===== src/rtl/fsb_term_if.sv =====
// fsb_term_if: 68000 front-side-bus signals between the CPU, the decoder/ready sources and the terminator.
// Latency: none. This file holds wires only.
// Backpressure: none. Cycle pacing comes from the nAS / nDTACK / nVPA / nBERR handshake itself.
//
// Ports (signals):
//   nAS, CS, RDY, WS, IACS, QoSReady  -> terminator inputs
//   BACT, nDTACK, nVPA, nBERR, ACTCH  <- terminator outputs
interface fsb_term_if #(
  parameter int NCH = 4,
  parameter int WSW = 3
);
  logic               nAS;
  logic [NCH-1:0]     CS;
  logic [NCH-1:0]     RDY;
  logic [NCH*WSW-1:0] WS;
  logic               IACS;
  logic               QoSReady;
  logic               BACT;
  logic               nDTACK;
  logic               nVPA;
  logic               nBERR;
  logic [NCH-1:0]     ACTCH;

  // CPU / decoder side
  modport master (
    output nAS, CS, RDY, WS, IACS, QoSReady,
    input  BACT, nDTACK, nVPA, nBERR, ACTCH
  );

  // terminator side
  modport slave (
    input  nAS, CS, RDY, WS, IACS, QoSReady,
    output BACT, nDTACK, nVPA, nBERR, ACTCH
  );
endinterface


===== src/rtl/fsb_term.sv =====
// fsb_term: 68000 bus-cycle terminator for NCH chip-select channels. It ends each cycle with nDTACK, nVPA or nBERR.
// Latency: the strobe falls at the earliest at posedge k+1+WS, where k is the posedge that first sees nAS low.
//          nBERR falls at posedge k+TO_CYC.
// Backpressure: the terminator holds in WAIT while RDY or QoSReady is low. Strobes stay low until nAS rises.
//
// Ports:
//   FCLK   bus clock. State changes on posedge; nAS is resampled on negedge for BACT.
//   nRESET async active-low reset.
//   bus    fsb_term_if.slave: nAS, CS, RDY, WS, IACS, QoSReady in; BACT, nDTACK, nVPA, nBERR, ACTCH out.
module fsb_term #(
  parameter int NCH    = 4,
  parameter int WSW    = 3,
  parameter int TOW    = 8,
  parameter int TO_CYC = 200
) (
  input  logic        FCLK,
  input  logic        nRESET,
  fsb_term_if.slave   bus
);

  localparam logic [TOW-1:0] TO_LAST = TOW'(TO_CYC - 1);

  typedef enum logic [1:0] {
    IDLE = 2'd0,
    WAIT = 2'd1,
    ACK  = 2'd2,
    ERR  = 2'd3
  } state_t;

  state_t           state_q, state_d;
  logic [NCH-1:0]   actch_q, actch_d;
  logic             iack_q,  iack_d;
  logic [WSW-1:0]   wcnt_q,  wcnt_d;
  logic [TOW-1:0]   tcnt_q,  tcnt_d;
  // Internal strobe requests, active high.
  // The pins also depend on nAS, so that the pins release as soon as AS rises.
  logic             dtack_q, dtack_d;
  logic             vpa_q,   vpa_d;
  logic             berr_q,  berr_d;
  logic             asrf_q;

  logic [NCH-1:0]   sel_oh;
  logic [WSW-1:0]   sel_ws;
  logic             ok;

  // AS resampled on the falling edge. It only stretches BACT.
  always_ff @(negedge FCLK or negedge nRESET) begin
    if (!nRESET) asrf_q <= 1'b0;
    else         asrf_q <= !bus.nAS;
  end

  // Lowest-index chip select wins.
  // The loop walks downward, so the last match it writes is the lowest index.
  always_comb begin
    sel_oh = '0;
    sel_ws = '0;
    for (int i = NCH - 1; i >= 0; i--) begin
      if (bus.CS[i]) begin
        sel_oh    = '0;
        sel_oh[i] = 1'b1;
        sel_ws    = bus.WS[i*WSW +: WSW];
      end
    end
  end

  assign ok = (wcnt_q == '0) && bus.QoSReady && (iack_q || |(actch_q & bus.RDY));

  always_ff @(posedge FCLK or negedge nRESET) begin
    if (!nRESET) begin
      state_q <= IDLE;
      actch_q <= '0;
      iack_q  <= 1'b0;
      wcnt_q  <= '0;
      tcnt_q  <= '0;
      dtack_q <= 1'b0;
      vpa_q   <= 1'b0;
      berr_q  <= 1'b0;
    end else begin
      state_q <= state_d;
      actch_q <= actch_d;
      iack_q  <= iack_d;
      wcnt_q  <= wcnt_d;
      tcnt_q  <= tcnt_d;
      dtack_q <= dtack_d;
      vpa_q   <= vpa_d;
      berr_q  <= berr_d;
    end
  end

  always_comb begin
    state_d = state_q;
    actch_d = actch_q;
    iack_d  = iack_q;
    wcnt_d  = wcnt_q;
    tcnt_d  = tcnt_q;
    dtack_d = dtack_q;
    vpa_d   = vpa_q;
    berr_d  = berr_q;

    case (state_q)
      IDLE: begin
        if (!bus.nAS) begin
          iack_d  = bus.IACS;
          tcnt_d  = '0;
          state_d = WAIT;
          // Interrupt-acknowledge cycles bypass the channel path entirely.
          // Such a cycle latches no channel and takes no wait states.
          if (bus.IACS) begin
            actch_d = '0;
            wcnt_d  = '0;
          end else begin
            actch_d = sel_oh;
            wcnt_d  = sel_ws;
          end
        end
      end

      WAIT: begin
        if (bus.nAS) begin
          // The CPU withdrew the cycle, so no strobe is driven.
          state_d = IDLE;
          actch_d = '0;
        end else begin
          if (wcnt_q != '0)    wcnt_d = wcnt_q - 1'b1;
          if (tcnt_q < TO_LAST) tcnt_d = tcnt_q + 1'b1;
          // On the edge where the timeout expires, a ready channel still wins.
          if (ok) begin
            state_d = ACK;
            if (iack_q) vpa_d   = 1'b1;
            else        dtack_d = 1'b1;
          end else if (tcnt_q == TO_LAST) begin
            state_d = ERR;
            berr_d  = 1'b1;
          end
        end
      end

      ACK, ERR: begin
        if (bus.nAS) begin
          state_d = IDLE;
          actch_d = '0;
          dtack_d = 1'b0;
          vpa_d   = 1'b0;
          berr_d  = 1'b0;
        end
      end

      default: state_d = IDLE;
    endcase
  end

  // The strobes are gated by nAS, so that they deassert as soon as AS rises.
  // They do not wait for the next clock edge.
  assign bus.nDTACK = !(dtack_q && !bus.nAS);
  assign bus.nVPA   = !(vpa_q   && !bus.nAS);
  assign bus.nBERR  = !(berr_q  && !bus.nAS);
  assign bus.BACT   = !bus.nAS || asrf_q;
  assign bus.ACTCH  = actch_q;

endmodule


===== src/flat_wrapper.sv =====
// flat-port wrapper written by rule: the top's interface ports become plain ports
module fsb_term_flat 
#(
  parameter int NCH    = 4,
  parameter int WSW    = 3,
  parameter int TOW    = 8,
  parameter int TO_CYC = 200
)
  (FCLK, nRESET, bus_nAS, bus_CS, bus_RDY, bus_WS, bus_IACS, bus_QoSReady, bus_BACT, bus_nDTACK, bus_nVPA, bus_nBERR, bus_ACTCH);
  fsb_term_if #(.NCH(NCH), .WSW(WSW)) bus_i ();
  input  logic FCLK;
  input  logic nRESET;
  input wire logic [$bits(bus_i.nAS)-1:0] bus_nAS;
  input wire logic [$bits(bus_i.CS)-1:0] bus_CS;
  input wire logic [$bits(bus_i.RDY)-1:0] bus_RDY;
  input wire logic [$bits(bus_i.WS)-1:0] bus_WS;
  input wire logic [$bits(bus_i.IACS)-1:0] bus_IACS;
  input wire logic [$bits(bus_i.QoSReady)-1:0] bus_QoSReady;
  output wire logic [$bits(bus_i.BACT)-1:0] bus_BACT;
  output wire logic [$bits(bus_i.nDTACK)-1:0] bus_nDTACK;
  output wire logic [$bits(bus_i.nVPA)-1:0] bus_nVPA;
  output wire logic [$bits(bus_i.nBERR)-1:0] bus_nBERR;
  output wire logic [$bits(bus_i.ACTCH)-1:0] bus_ACTCH;
  assign bus_i.nAS = bus_nAS;
  assign bus_i.CS = bus_CS;
  assign bus_i.RDY = bus_RDY;
  assign bus_i.WS = bus_WS;
  assign bus_i.IACS = bus_IACS;
  assign bus_i.QoSReady = bus_QoSReady;
  assign bus_BACT = bus_i.BACT;
  assign bus_nDTACK = bus_i.nDTACK;
  assign bus_nVPA = bus_i.nVPA;
  assign bus_nBERR = bus_i.nBERR;
  assign bus_ACTCH = bus_i.ACTCH;
  fsb_term #(.NCH(NCH), .WSW(WSW), .TOW(TOW), .TO_CYC(TO_CYC)) u_core (.FCLK(FCLK), .nRESET(nRESET), .bus(bus_i));
endmodule

===== config.mk =====
export PLATFORM = asap7
export DESIGN_NAME = fsb_term_flat
export DESIGN_NICKNAME = d
export VERILOG_FILES = /design/src/rtl/fsb_term_if.sv /design/src/rtl/fsb_term.sv /design/src/flat_wrapper.sv
export SDC_FILE = /design/constraint.sdc
export NUM_CORES = 1
export LEC_CHECK = 0
export BUFFER_PORTS_ARGS = -buffer_cell BUFx4_ASAP7_75t_R
export CELL_PAD_IN_SITES_DETAIL_PLACEMENT = 0
export CELL_PAD_IN_SITES_GLOBAL_PLACEMENT = 1
export CORE_UTILIZATION = 43
export CORNER = BC
export DETAILED_ROUTE_END_ITERATION = 10
export PLACE_DENSITY_LB_ADDON = 0.25
export SLEW_MARGIN = 0
export SYNTH_ARGS = -nofsm -noshare
export SYNTH_HDL_FRONTEND = slang
export SYNTH_SLANG_ARGS = --single-unit

===== constraint.sdc =====
# times in ps, capacitances in fF
create_clock -name FCLK -period 220 [get_ports FCLK]
set_input_delay 44 -clock FCLK [delete_from_list [all_inputs] [get_ports FCLK]]
set_output_delay 44 -clock FCLK [all_outputs]
set_load 1 [all_outputs]

## Word level (Yosys, flattened, before mapping)

Index checks and enable logic that the tools add are counted.

| word-level totals | value |
|---|---|
| register bits after elaboration | 22 |
| bits in latches | 0 |
| RAM bits | 0 |
| ROM bits | 0 |
| output and inout port bits | 8 |
| logic and storage cells | 97 |
| memories | 0 |

| cells by class | value |
|---|---|
| add/sub/neg operators | 2 |
| multipliers | 0 |
| div/mod/pow operators | 0 |
| magnitude comparators | 1 |
| eq/ne operators | 16 |
| shift-type cells | 0 |
| muxes and demuxes | 40 |
| bitwise gates (word level) | 2 |
| reduce and logical (&&, ||, !) cells | 27 |

Operators with widths:

| kind | number |
|---|---|
| $mux W4 | 7 |
| $mux W3 | 8 |
| $mux W8 | 3 |
| $pmux W8 S2 | 1 |
| $reduce_and A5 Y1 | 3 |
| $ne A2 B1 Y1 const B | 6 |
| $mux W1 | 10 |
| $mux W2 | 5 |
| $ne A2 B2 Y1 const B | 5 |
| $add A8 B1 Y8 const B | 1 |
| $eq A8 B8 Y1 const B | 1 |
| $lt A8 B8 Y1 const B | 1 |
| $pmux W4 S2 | 1 |
| $reduce_and A4 Y1 | 2 |
| $pmux W1 S2 | 3 |
| $pmux W2 S3 | 1 |
| $pmux W3 S2 | 1 |
| $logic_and A1 B1 Y1 | 5 |
| $and A4 B4 Y4 | 1 |
| $eq A2 B2 Y1 const B | 2 |
| $logic_not A1 Y1 | 4 |
| $ne A4 B2 Y1 const B | 1 |
| $reduce_and A2 Y1 | 2 |
| $reduce_bool A2 Y1 | 2 |
| other kinds (11) | 12 |

## Logic depth before layout (Yosys ltp)

Gate-level depths: netlist of run 1.

| logic depth | value |
|---|---|
| word-level depth | 7 |
| depth in mapped cells | 6 |
| depth with buffers taken out | 5 |

==> results of run 1 <==
-- synthesized netlist by cell type (all sizes together) (2+ instances only) --
| master | count |
|---|---|
| OR3 | 4 |
| NOR2 | 7 |
| AO22 | 3 |
| AO221 | 3 |
| OAI21 | 7 |
| AND4 | 3 |
| AND2 | 4 |
| OR2 | 6 |
| OA211 | 4 |
| AOI21 | 5 |
| AO32 | 2 |
| AND3 | 2 |
| DFFASRHQN | 22 |
| NAND2 | 8 |
| OA21 | 12 |
| INV | 19 |
| BUF | 5 |
| OR4 | 7 |
| AO21 | 10 |
-- per-layer routing --
layer / share of wire [%] / wire, um
M7: 0 / 0
M6: 0 / 0
M5: 4.4 / 17
M2: 37 / 144
M4: 7.7 / 30
M3: 50 / 196
-- cell families (layout without fill, tap and decap cells) --
family	after synthesis	count (layout)	synth area share, %
xor+xnor	1	1	0.7988
flops	22	22	41.54
compound gates	50	50	28.54
other cells	1	22	0.2179
buf+inv	24	61	6.899
simple gates	44	44	22.00
-- metrics by stage --
step	hold slack, ps	setup slack [ps]	cell area [um2]	TNS (ps)	util (%)
after CTS	25.83	-44.41	26.03	-44.41	56.67
final	26.64	-43.68	26.03	-43.68	56.67
after floorplan	27.10	17.09	21.00	0	-
after detailed placement	41.93	-1.917	25.72	-1.917	56.00
after global placement	42.42	-0.6223	25.72	-0.6223	56.00
after global routing	25.55	-48.18	26.03	-48.18	56.67
-- how the worst min path moves through the flow --
stage / from / end
5_1_grt: nRESET / u_core.dtack_q$_DFFE_PN0P_
6_report: nRESET / u_core.state_q[0]$_DFFE_PN0P_
4_1_cts: nRESET / u_core.berr_q$_DFFE_PN0P_
3_5_place_dp: u_core.iack_q$_DFFE_PN0P_ / u_core.iack_q$_DFFE_PN0P_
2_1_floorplan: nRESET / u_core.berr_q$_DFFE_PN0P_
3_3_place_gp: u_core.iack_q$_DFFE_PN0P_ / u_core.iack_q$_DFFE_PN0P_
-- flip-flops by register name, indices dropped and copies added (netlist names) --
register	count
u_core.vpa_q	1
u_core.asrf_q	1
u_core.iack_q	1
u_core.dtack_q	1
u_core.state_q	2
u_core.bus.ACTCH	4
u_core.berr_q	1
u_core.tcnt_q	8
u_core.wcnt_q	3
-- power by group through the flow --
| stage | Combinational, mW | Sequential, mW | Clock, mW |
|---|---|---|---|
| after detailed placement | 0.199 | 0.205 | 0.00249 |
| after floorplan | 0.177 | 0.190 | 0.00249 |
| after global placement | 0.197 | 0.204 | 0.00249 |
| after CTS | 0.199 | 0.201 | 0.0756 |
| final | 0.199 | 0.201 | 0.0739 |
| after global routing | 0.208 | 0.204 | 0.0799 |
-- placed cells by master (no fill, tap or decap), drive strengths merged --
cell,n
OR2,6
DFFASRHQN,22
AND5,1
AO21,10
AND4,3
AOI211,1
BUF,42
AO221,3
XNOR2,1
OR3,4
OAI21,7
NOR3,1
OA21,12
OR4,7
OAI22,1
AO222,1
AND2,4
TIEHI,22
AOI221,1
AO22,3
NOR2,7
AO32,2
AND3,2
INV,19
AOI21,5
OA211,4
NAND2,8
NAND3,1
-- area by class of cell --
class / count / share of cell area [%]
Multi-Input combinational cell: 95 / 39.61
Sequential cell: 22 / 32.04
Timing Repair Buffer: 38 / 14.62
Tap cell: 50 / 5.602
Tie cell: 22 / 3.697
Inverter: 18 / 3.137
Clock buffer: 4 / 1.120
Clock inverter: 1 / 0.1681
-- worst register-to-register path, stage delays in order, from the launching register on --
cell and delay, ps:
DFFASRHQNx1 66, NOR3x2 19, OA21x2 23, OR4x2 42
OR4x1 32, OAI21x1 6
-- what timing repair did --
action	in CTS	in global routing
endpoints found under the hold margin	0	0
setup endpoints to repair	1	1
resized for setup	1	0
setup buffers	0	0
pin swaps	1	0
==> impl_results.md, run 1 <==
- First-pass GRT wire length: 648 um
- CP startpoint: u_core.asrf_q$_DFF_NN0_
- Max Root-Sink Buffers: 2
- Drt total wl: 389 um
- CTS tree: built
- Synth async-reset ratio: 100.0%
- Largest cells by area after synthesis: DFFASRHQNx1 42%, OA21x2 6.1%, AO21x1 4.4%
- Critical R2R Launch: u_core.tcnt_q[0]$_DFFE_PN0P_
- Worst reg2reg path depth: 5
- FP Rows: 25
- Worst R2R Setup Slack: 21 ps
- Final clock skew: 3.214 ps
- FF+latch count, synth: 22
- Switching share of power: 38.81%
- Worst-path cell chain: NAND2x1, BUFx4f
- Busiest grt layer: M2
- Critical path capture point type: output port
- RSZ-0062 raised after global routing: yes
- Int Pwr: 289.8 uW
- Top cell type's share of synthesized area: 41.54%
- Maxcap violations: 0
- Crit path largest cell delay: 41 ps
- Buffers plus inverters on the worst setup path: 1
- Slew headroom: 83.06%
- Pleak: 12.79 nW
- Worst-path clk slew: 27 ps
- Grt total ovfl: 0
- Failing checks: negative setup slack
- Vias in the first global route: 1505
- Initial DRC count: 42
- Power per cell area: 18190 nW/um2
- Multi-input gate area: 10.31 um2
- Crit Path Category: reg -> out
- IO Pins: 33
- Initial core utilization: 43.72%
- Tot Pwr: 473.5 uW
- Logic pwr share: 42.0%
- Sw Pwr: 183.8 uW
- CTS HTree Levels: 1
- DR WL/cell: 1.556 um
- Port Buffers: 32
- Post-detail-place hpwl: 320.1 um
- Status: finished, violations left
- Slowest stage cell, crit path: DFFASRHQNx1
- Core ar.: 45.93 um2
- Post-Syn Area: 20.08 um2
- Netlist cell types: 34
- Final GP Congestion: 0.5211
- Worst slew pin tran: 54.21 ps
- Hold crit path type: in -> async
- WP data arrival: 220 ps
- GRT Total Usage: 6.538%
- # hold bufs at CTS: 0
- CTS sink count: 22
- Storage cell area: 8.340 um2
- Sequential area share after synthesis: 41.54%
- Final Hold Fails: 0
- Final setup violation count: 1
- Vias: 1532
- DRT Pass-1 Iters: 3
- Syn-to-layout area delta: 29.63%
- Reg power frac: 42.4%
- Synth Instances: 142
- PnR worst setup slack: -43.68 ps
- Die ar.: 78.02 um2
- Cts bufs inserted: 3
- Critical path endpoint: bus_BACT
- Clk Latency, worst-skew pair: 35 ps
- Number of warnings issued by yosys: 1
- # fillers: 274
- Critical Path RT: 176 ps
- Nets: 226
- M4 Track Usage GR: 2.183%
- Cell count along the critical path: 2
- Die H: 8.833 um
- VDD IR max: 3272 uV
- M2 Track Usage GR: 13.42%
- Post-placement cell count: 246
- Post-route ant nets: 0
- Die Wd: 8.833 um
- M3 Track Usage GR: 13.30%
- Average size of a mapped cell: 0.1414 um2
- Kind of cell adding the most delay to the critical path: flip-flops
- Number of vias per cell: 6.128
- Critical path peak fanout: 1
- CTS root buf: BUFx2
- Reg2reg end: u_core.tcnt_q[4]$_DFFE_PN0P_
- Pin count of the biggest net entering global routing: 22
- Top FF cell, synth: DFFASRHQNx1
- Clk pwr share: 15.6%
- Critical path startpoint category: flip-flop
- Share of layout cells above drive strength 1: 37.50%
- Synth area leader: DFFASRHQNx1
- Non-Filler Instances: 250
- Slew Viols, Final: 0
- DRC Markers: 0
- Diodes inserted: 0
Power figures use the tool's default switching activity.
==> inputs of run 2 (changes only) <==
--- a/config.mk
+++ b/config.mk
@@ -11,7 +11,8 @@
 export CORE_UTILIZATION = 43
 export CORNER = BC
 export DETAILED_ROUTE_END_ITERATION = 10
-export PLACE_DENSITY_LB_ADDON = 0.25
+export PLACE_DENSITY = 0.86
+export SKIP_CTS_REPAIR_TIMING = 1
 export SLEW_MARGIN = 0
 export SYNTH_ARGS = -nofsm -noshare
 export SYNTH_HDL_FRONTEND = slang
==> impl_results.md, run 2 (synthesis results as in run 1) <==
- Cts bufs inserted: 3 (unchanged)
- Crit Path Category: reg -> out
- Commonest non-fill, non-tap cell in the layout: BUFx4
- Port Buffers: 32 (unchanged)
- Pre-CTS setup slack: -0.3089 ps (+1.608 ps)
- Worst reg2reg path depth: 5 (unchanged)
- Final clock skew: 3.409 ps (+0.1956 ps)
- Slowest stage cell, crit path: DFFASRHQNx1
- Die ar.: 78.02 um2 (unchanged)
- Most frequent cells in the layout: 31 x BUFx4, 22 x DFFASRHQNx1, 22 x TIEHIx1, 17 x INVx1, 12 x OA21x2
- CTS sink count: 22 (unchanged)
- CTS HTree Levels: 1 (unchanged)
- Worst slew pin tran: 55.63 ps (+1.425 ps)
- Grt total ovfl: 0 (unchanged)
- Slew Viols, Final: 0 (unchanged)
- CTS tree: built
- GRT Total Usage: 6.546% (+0.0082 points)
- Die Wd: 8.833 um (unchanged)
- Critical Path RT: 176 ps (about the same)
- Initial DRC count: 35 (-17%)
- VDD IR max: 3402 uV (+4.0%)
- M3 WL: 196 um (unchanged)
- Diodes inserted: 0 (unchanged)
- Number of vias per cell: 6.048 (-1.3%)
- Post-detail-place hpwl: 315.2 um (-1.5%)
- M2 Track Usage GR: 13.60% (+0.18 points)
- Critical path startpoint category: flip-flop
- Final setup violation count: 1 (unchanged)
- Status: finished, violations left
- Core ar.: 45.93 um2 (unchanged)
- Share of layout cells above drive strength 1: 37.19% (-0.31 points)
- CP startpoint: u_core.asrf_q$_DFF_NN0_
- Pin count of the biggest net entering global routing: 23 (+4.5%)
- Final GP Congestion: 0.5083 (-2.5%)
- Nets: 225 (-0.44%)
- Critical path peak fanout: 1 (unchanged)
- IO Pins: 33 (unchanged)
- Power per cell area: 18410 nW/um2 (+1.2%)
- Pleak: 12.76 nW (-0.17%)
- DRC Markers: 0 (unchanged)
- Largest reg by FF count: u_core.tcnt_q
- DR WL/cell: 1.558 um (+0.14%)
- Slew headroom: 82.62% (-0.45 points)
- M2 wire length: 139 um (-3.5%)
- PnR worst setup slack: -43.49 ps (+0.1940 ps)
- Post-route ant nets: 0 (unchanged)
- Critical path capture point type: output port
- Failing checks: negative setup slack
- Placed Area: 25.63 um2 (-0.34%)
- M3 Track Usage GR: 13.18% (-0.12 points)
- M4 Track Usage GR: 2.343% (+0.16 points)
- Worst R2R Setup Slack: 19 ps (-2 ps)
- Busiest grt layer: M2
- FP Rows: 25 (unchanged)
- Worst-path cell chain: NAND2x1, BUFx4f
- Worst-path clk slew: 28 ps (about the same)
- Vias: 1506 (-1.7%)
- Max reg flops: 8 (unchanged)
- RSZ-0062 raised after global routing: yes
- Maxcap violations: 0 (unchanged)
- Syn-to-layout area delta: 29.41%
- Clk Latency, worst-skew pair: 36 ps (about the same)
- Drt total wl: 388 um (-0.26%)
- Vias in the first global route: 1424 (-5.4%)
- First-pass GRT wire length: 653 um (+0.77%)
- Reg2reg end: u_core.tcnt_q[4]$_DFFE_PN0P_
- Max Root-Sink Buffers: 2 (unchanged)
- DRT Pass-1 Iters: 2 (-1)
- Initial core utilization: 43.72% (unchanged)
- Hold crit path type: in -> async
- Final Hold Fails: 0 (unchanged)
- CTS root buf: BUFx2
- Crit path largest cell delay: 40 ps (about the same)
- M4 Routed Length: 37 um (+23%)
- WP data arrival: 219 ps (about the same)
- Final instance area: 25.98 um2 (-0.17%)
- Critical R2R Launch: u_core.tcnt_q[0]$_DFFE_PN0P_
- Die H: 8.833 um (unchanged)
==> run 2: changes by cell type in the layout (fill, tap and decap cells not counted) <==
| cell | delta |
|---|---|
| BUFx4f | +1 |
| BUFx2 | -1 |
| BUFx3 | -1 |
==> run 2: metal layers <==
| metal | up-vias | part of all wire, % |
|---|---|---|
| M7 | - | 0 |
| M6 | 0 | 0 |
| M5 | 0 | 3.9 |
| M4 | 14 | 9.5 |
| M3 | 73 | 51 |
| M2 | 822 | 36 |
| M1 | 597 | - |
==> run 2: through the flow <==
stage                     utilization [%]  power, mW  hold slack, ps  setup TNS, ps  instances
after floorplan                         -     0.3697           27.10              0        163
after global placement              55.81     0.4023           42.25        -0.5174        245
after detailed placement            55.81     0.4053           42.21        -0.3089        245
after CTS                           56.54     0.4814           10.15         -48.52        249
after global routing                56.57     0.4966           7.834         -48.94        249
final                               56.57     0.4783           8.288         -43.49        249
==> run 2: cell type report <==
type	instances	area [um2]
Multi-Input combinational cell	95	10.31
Tie cell	22	0.9623
Timing Repair Buffer	37	3.718
Fill cell	257	19.95
Tap cell	50	1.458
Inverter	18	0.8165
Clock buffer	4	0.3353
Sequential cell	22	8.340
Clock inverter	1	0.04374
==> run 2: power breakdown <==
part           switching (mW)  internal, mW
sequential             0.0442         0.157
clock                  0.0486        0.0306
combinational          0.0910         0.107
total                   0.184         0.295
==> run 2: worst max path at each step <==
stage | depth (start not counted) | endpoint | slack [ps]
after floorplan | 1 | bus_BACT | 17
after global placement | 2 | bus_BACT | -0.5
after detailed placement | 2 | bus_BACT | -0.3
after CTS | 2 | bus_BACT | -49
after global routing | 2 | bus_BACT | -49
final | 2 | bus_BACT | -43
==> run 2: critical path, delay by kind of cell (launching register included) <==
kind | cells | cell delay [ps]
flip-flops | 1 | 40
buffers and inverters | 1 | 14
AND/OR/NAND/NOR | 1 | 11
==> inputs of run 3 (changes only) <==
--- a/config.mk
+++ b/config.mk
@@ -11,6 +11,7 @@
 export CORE_UTILIZATION = 43
 export CORNER = BC
 export DETAILED_ROUTE_END_ITERATION = 10
+export GPL_TIMING_DRIVEN = 0
 export PLACE_DENSITY = 0.86
 export SKIP_CTS_REPAIR_TIMING = 1
 export SLEW_MARGIN = 0
==> impl_results.md, run 3 (synthesis results as in run 1) <==
- Status: finished, violations left
- Failing checks: negative setup slack
- Critical path capture point type: output port
- RSZ-0062 raised after global routing: yes
- Max reg flops: 8 (unchanged)
- Initial DRC count: 17 (-51%)
- Vias: 1532 (+1.7%)
- Vias in the first global route: 1434 (+0.70%)
- Clk Latency, worst-skew pair: 35 ps (about the same)
- Syn-to-layout area delta: 29.63%
- Worst slew pin tran: 51.42 ps (-4.213 ps)
- Final setup violation count: 1 (unchanged)
- Critical R2R Launch: u_core.tcnt_q[1]$_DFFE_PN0P_
- Die ar.: 78.02 um2 (unchanged)
- Post-detail-place hpwl: 307.2 um (-2.5%)
- Pin count of the biggest net entering global routing: 23 (unchanged)
- WP data arrival: 218 ps (about the same)
- Final GP Congestion: 0.5069 (-0.28%)
- Crit Path Category: reg -> out
- Pleak: 12.88 nW (+0.93%)
- M4 Routed Length: 31 um (-16%)
- Most frequent cells in the layout: 31 x BUFx4, 22 x DFFASRHQNx1, 22 x TIEHIx1, 17 x INVx1, 12 x OA21x2
- DRT Pass-1 Iters: 2 (unchanged)
- Initial core utilization: 43.72% (unchanged)
- CTS tree: built
- Max Root-Sink Buffers: 2 (unchanged)
- M2 wire length: 147 um (+5.8%)
- Maxcap violations: 0 (unchanged)
- Slowest stage cell, crit path: DFFASRHQNx1
- Drt total wl: 374 um (-3.6%)
- Hold crit path type: in -> async
- Crit path largest cell delay: 40 ps (about the same)
- Worst-path cell chain: NAND2x1, BUFx4f
- Switching share of power: 38.13% (-0.30 points)
- Post-route ant nets: 0 (unchanged)
- Critical Path RT: 176 ps (about the same)
- Clk pwr share: 15.1% (-1.4 points)
- Die Wd: 8.833 um (unchanged)
- Critical path startpoint category: flip-flop
- Layout Utilization: 56.67% (+0.095 points)
- GRT Total Usage: 6.255% (-0.29 points)
- CTS root buf: BUFx2
- Logic pwr share: 45.5% (+4.2 points)
- Grt total ovfl: 0 (unchanged)
- Worst reg2reg path depth: 5 (unchanged)
- Number of vias per cell: 6.153 (+1.7%)
- Largest reg by FF count: u_core.tcnt_q
- IO Pins: 33 (unchanged)
- Worst R2R Setup Slack: 23 ps (+4 ps)
- Commonest non-fill, non-tap cell in the layout: BUFx4
- FP Rows: 25 (unchanged)
- Die H: 8.833 um (unchanged)
- DRC Markers: 0 (unchanged)
- VDD IR max: 4083 uV (+20%)
- CTS sink count: 22 (unchanged)
- Nets: 225 (unchanged)
- Core ar.: 45.93 um2 (unchanged)
- Reg power frac: 39.4% (-2.7 points)
- Final clock skew: 2.632 ps (-0.7772 ps)
- Diodes inserted: 0 (unchanged)
- Worst-path clk slew: 27 ps (about the same)
- Slew Viols, Final: 0 (unchanged)
- PnR worst setup slack: -42.48 ps (+1.010 ps)
- Final Hold Fails: 0 (unchanged)
- Reg2reg end: u_core.tcnt_q[4]$_DFFE_PN0P_
- Slew headroom: 83.93% (+1.3 points)
- Share of layout cells above drive strength 1: 37.19% (unchanged)
- Int Pwr: 297.7 uW (+1.1%)
- Critical path peak fanout: 1 (unchanged)
- Port Buffers: 32 (unchanged)
- First-pass GRT wire length: 632 um (-3.2%)
- Power per cell area: 18490 nW/um2 (+0.41%)
- M3 WL: 183 um (-6.6%)
- Cts bufs inserted: 3 (unchanged)
- Sw Pwr: 183.5 uW (-0.20%)
- # fillers: 271 (+5.4%)
- DR WL/cell: 1.502 um (-3.6%)
- CTS HTree Levels: 1 (unchanged)
- Pre-CTS setup slack: -0.8463 ps (-0.5374 ps)
-- run 3: changes by cell type in the layout (fill, tap and decap cells not counted) --
cell,delta
BUFx3,-4
BUFx2,+3
BUFx6f,+2
BUFx4f,-1
-- run 3: worst max path at each step --
stage	from	to	slack (ps)	cells after the start
global placement	u_core.asrf_q$_DFF_NN0_	bus_BACT	-0.9	2
global route	u_core.asrf_q$_DFF_NN0_	bus_BACT	-48	2
floorplan	u_core.asrf_q$_DFF_NN0_	bus_BACT	17	1
finish	u_core.asrf_q$_DFF_NN0_	bus_BACT	-42	2
detailed placement	u_core.asrf_q$_DFF_NN0_	bus_BACT	-0.8	2
CTS	u_core.asrf_q$_DFF_NN0_	bus_BACT	-48	2
-- run 3: through the flow --
stage               TNS [ps]  power [mW]  hold slack (ps)  instance area, um2  instances
floorplan                  0      0.3697            27.10               21.00        163
global placement     -0.8663      0.4121            42.00               25.72        245
detailed placement   -0.8463      0.4148            42.84               25.72        245
CTS                   -47.72      0.4834            11.61               26.01        249
global route          -47.84      0.4992            10.58               26.03        249
finish                -42.48      0.4811            10.43               26.03        249
-- run 3: power by group through the flow --
stage	logic, mW	registers, mW	clock network (mW)
2_1_floorplan	0.177	0.190	0.00249
3_3_place_gp	0.217	0.193	0.00249
3_5_place_dp	0.219	0.194	0.00249
4_1_cts	0.220	0.190	0.0742
5_1_grt	0.229	0.192	0.0784
6_report	0.219	0.190	0.0726
-- run 3: cell type report --
| class | count | area (um2) | area share (%) |
|---|---|---|---|
| timing repair buffer | 32 | 3.281 | 12.61 |
| clock inverter | 1 | 0.04374 | 0.1681 |
| inverter | 18 | 0.8165 | 3.137 |
| buffer | 5 | 0.5249 | 2.017 |
| tie | 22 | 0.9623 | 3.697 |
| multi-input combinational | 95 | 10.31 | 39.61 |
| sequential | 22 | 8.340 | 32.04 |
| tap | 50 | 1.458 | 5.602 |
| clock buffer | 4 | 0.2916 | 1.120 |
-- run 3: worst max-delay path, delay by kind of cell (launching register included) --
family,cells,cell delay (ps)
buf+inv,1,14
simple gates,1,11
flops,1,40
-- run 3: metal layers --
layer	part of all wire, %	global-route usage [%]
M2	39	13.55
M6	0	0
M7	0	0
M5	3.2	2.344
M4	8.3	2.290
M3	49	12.32
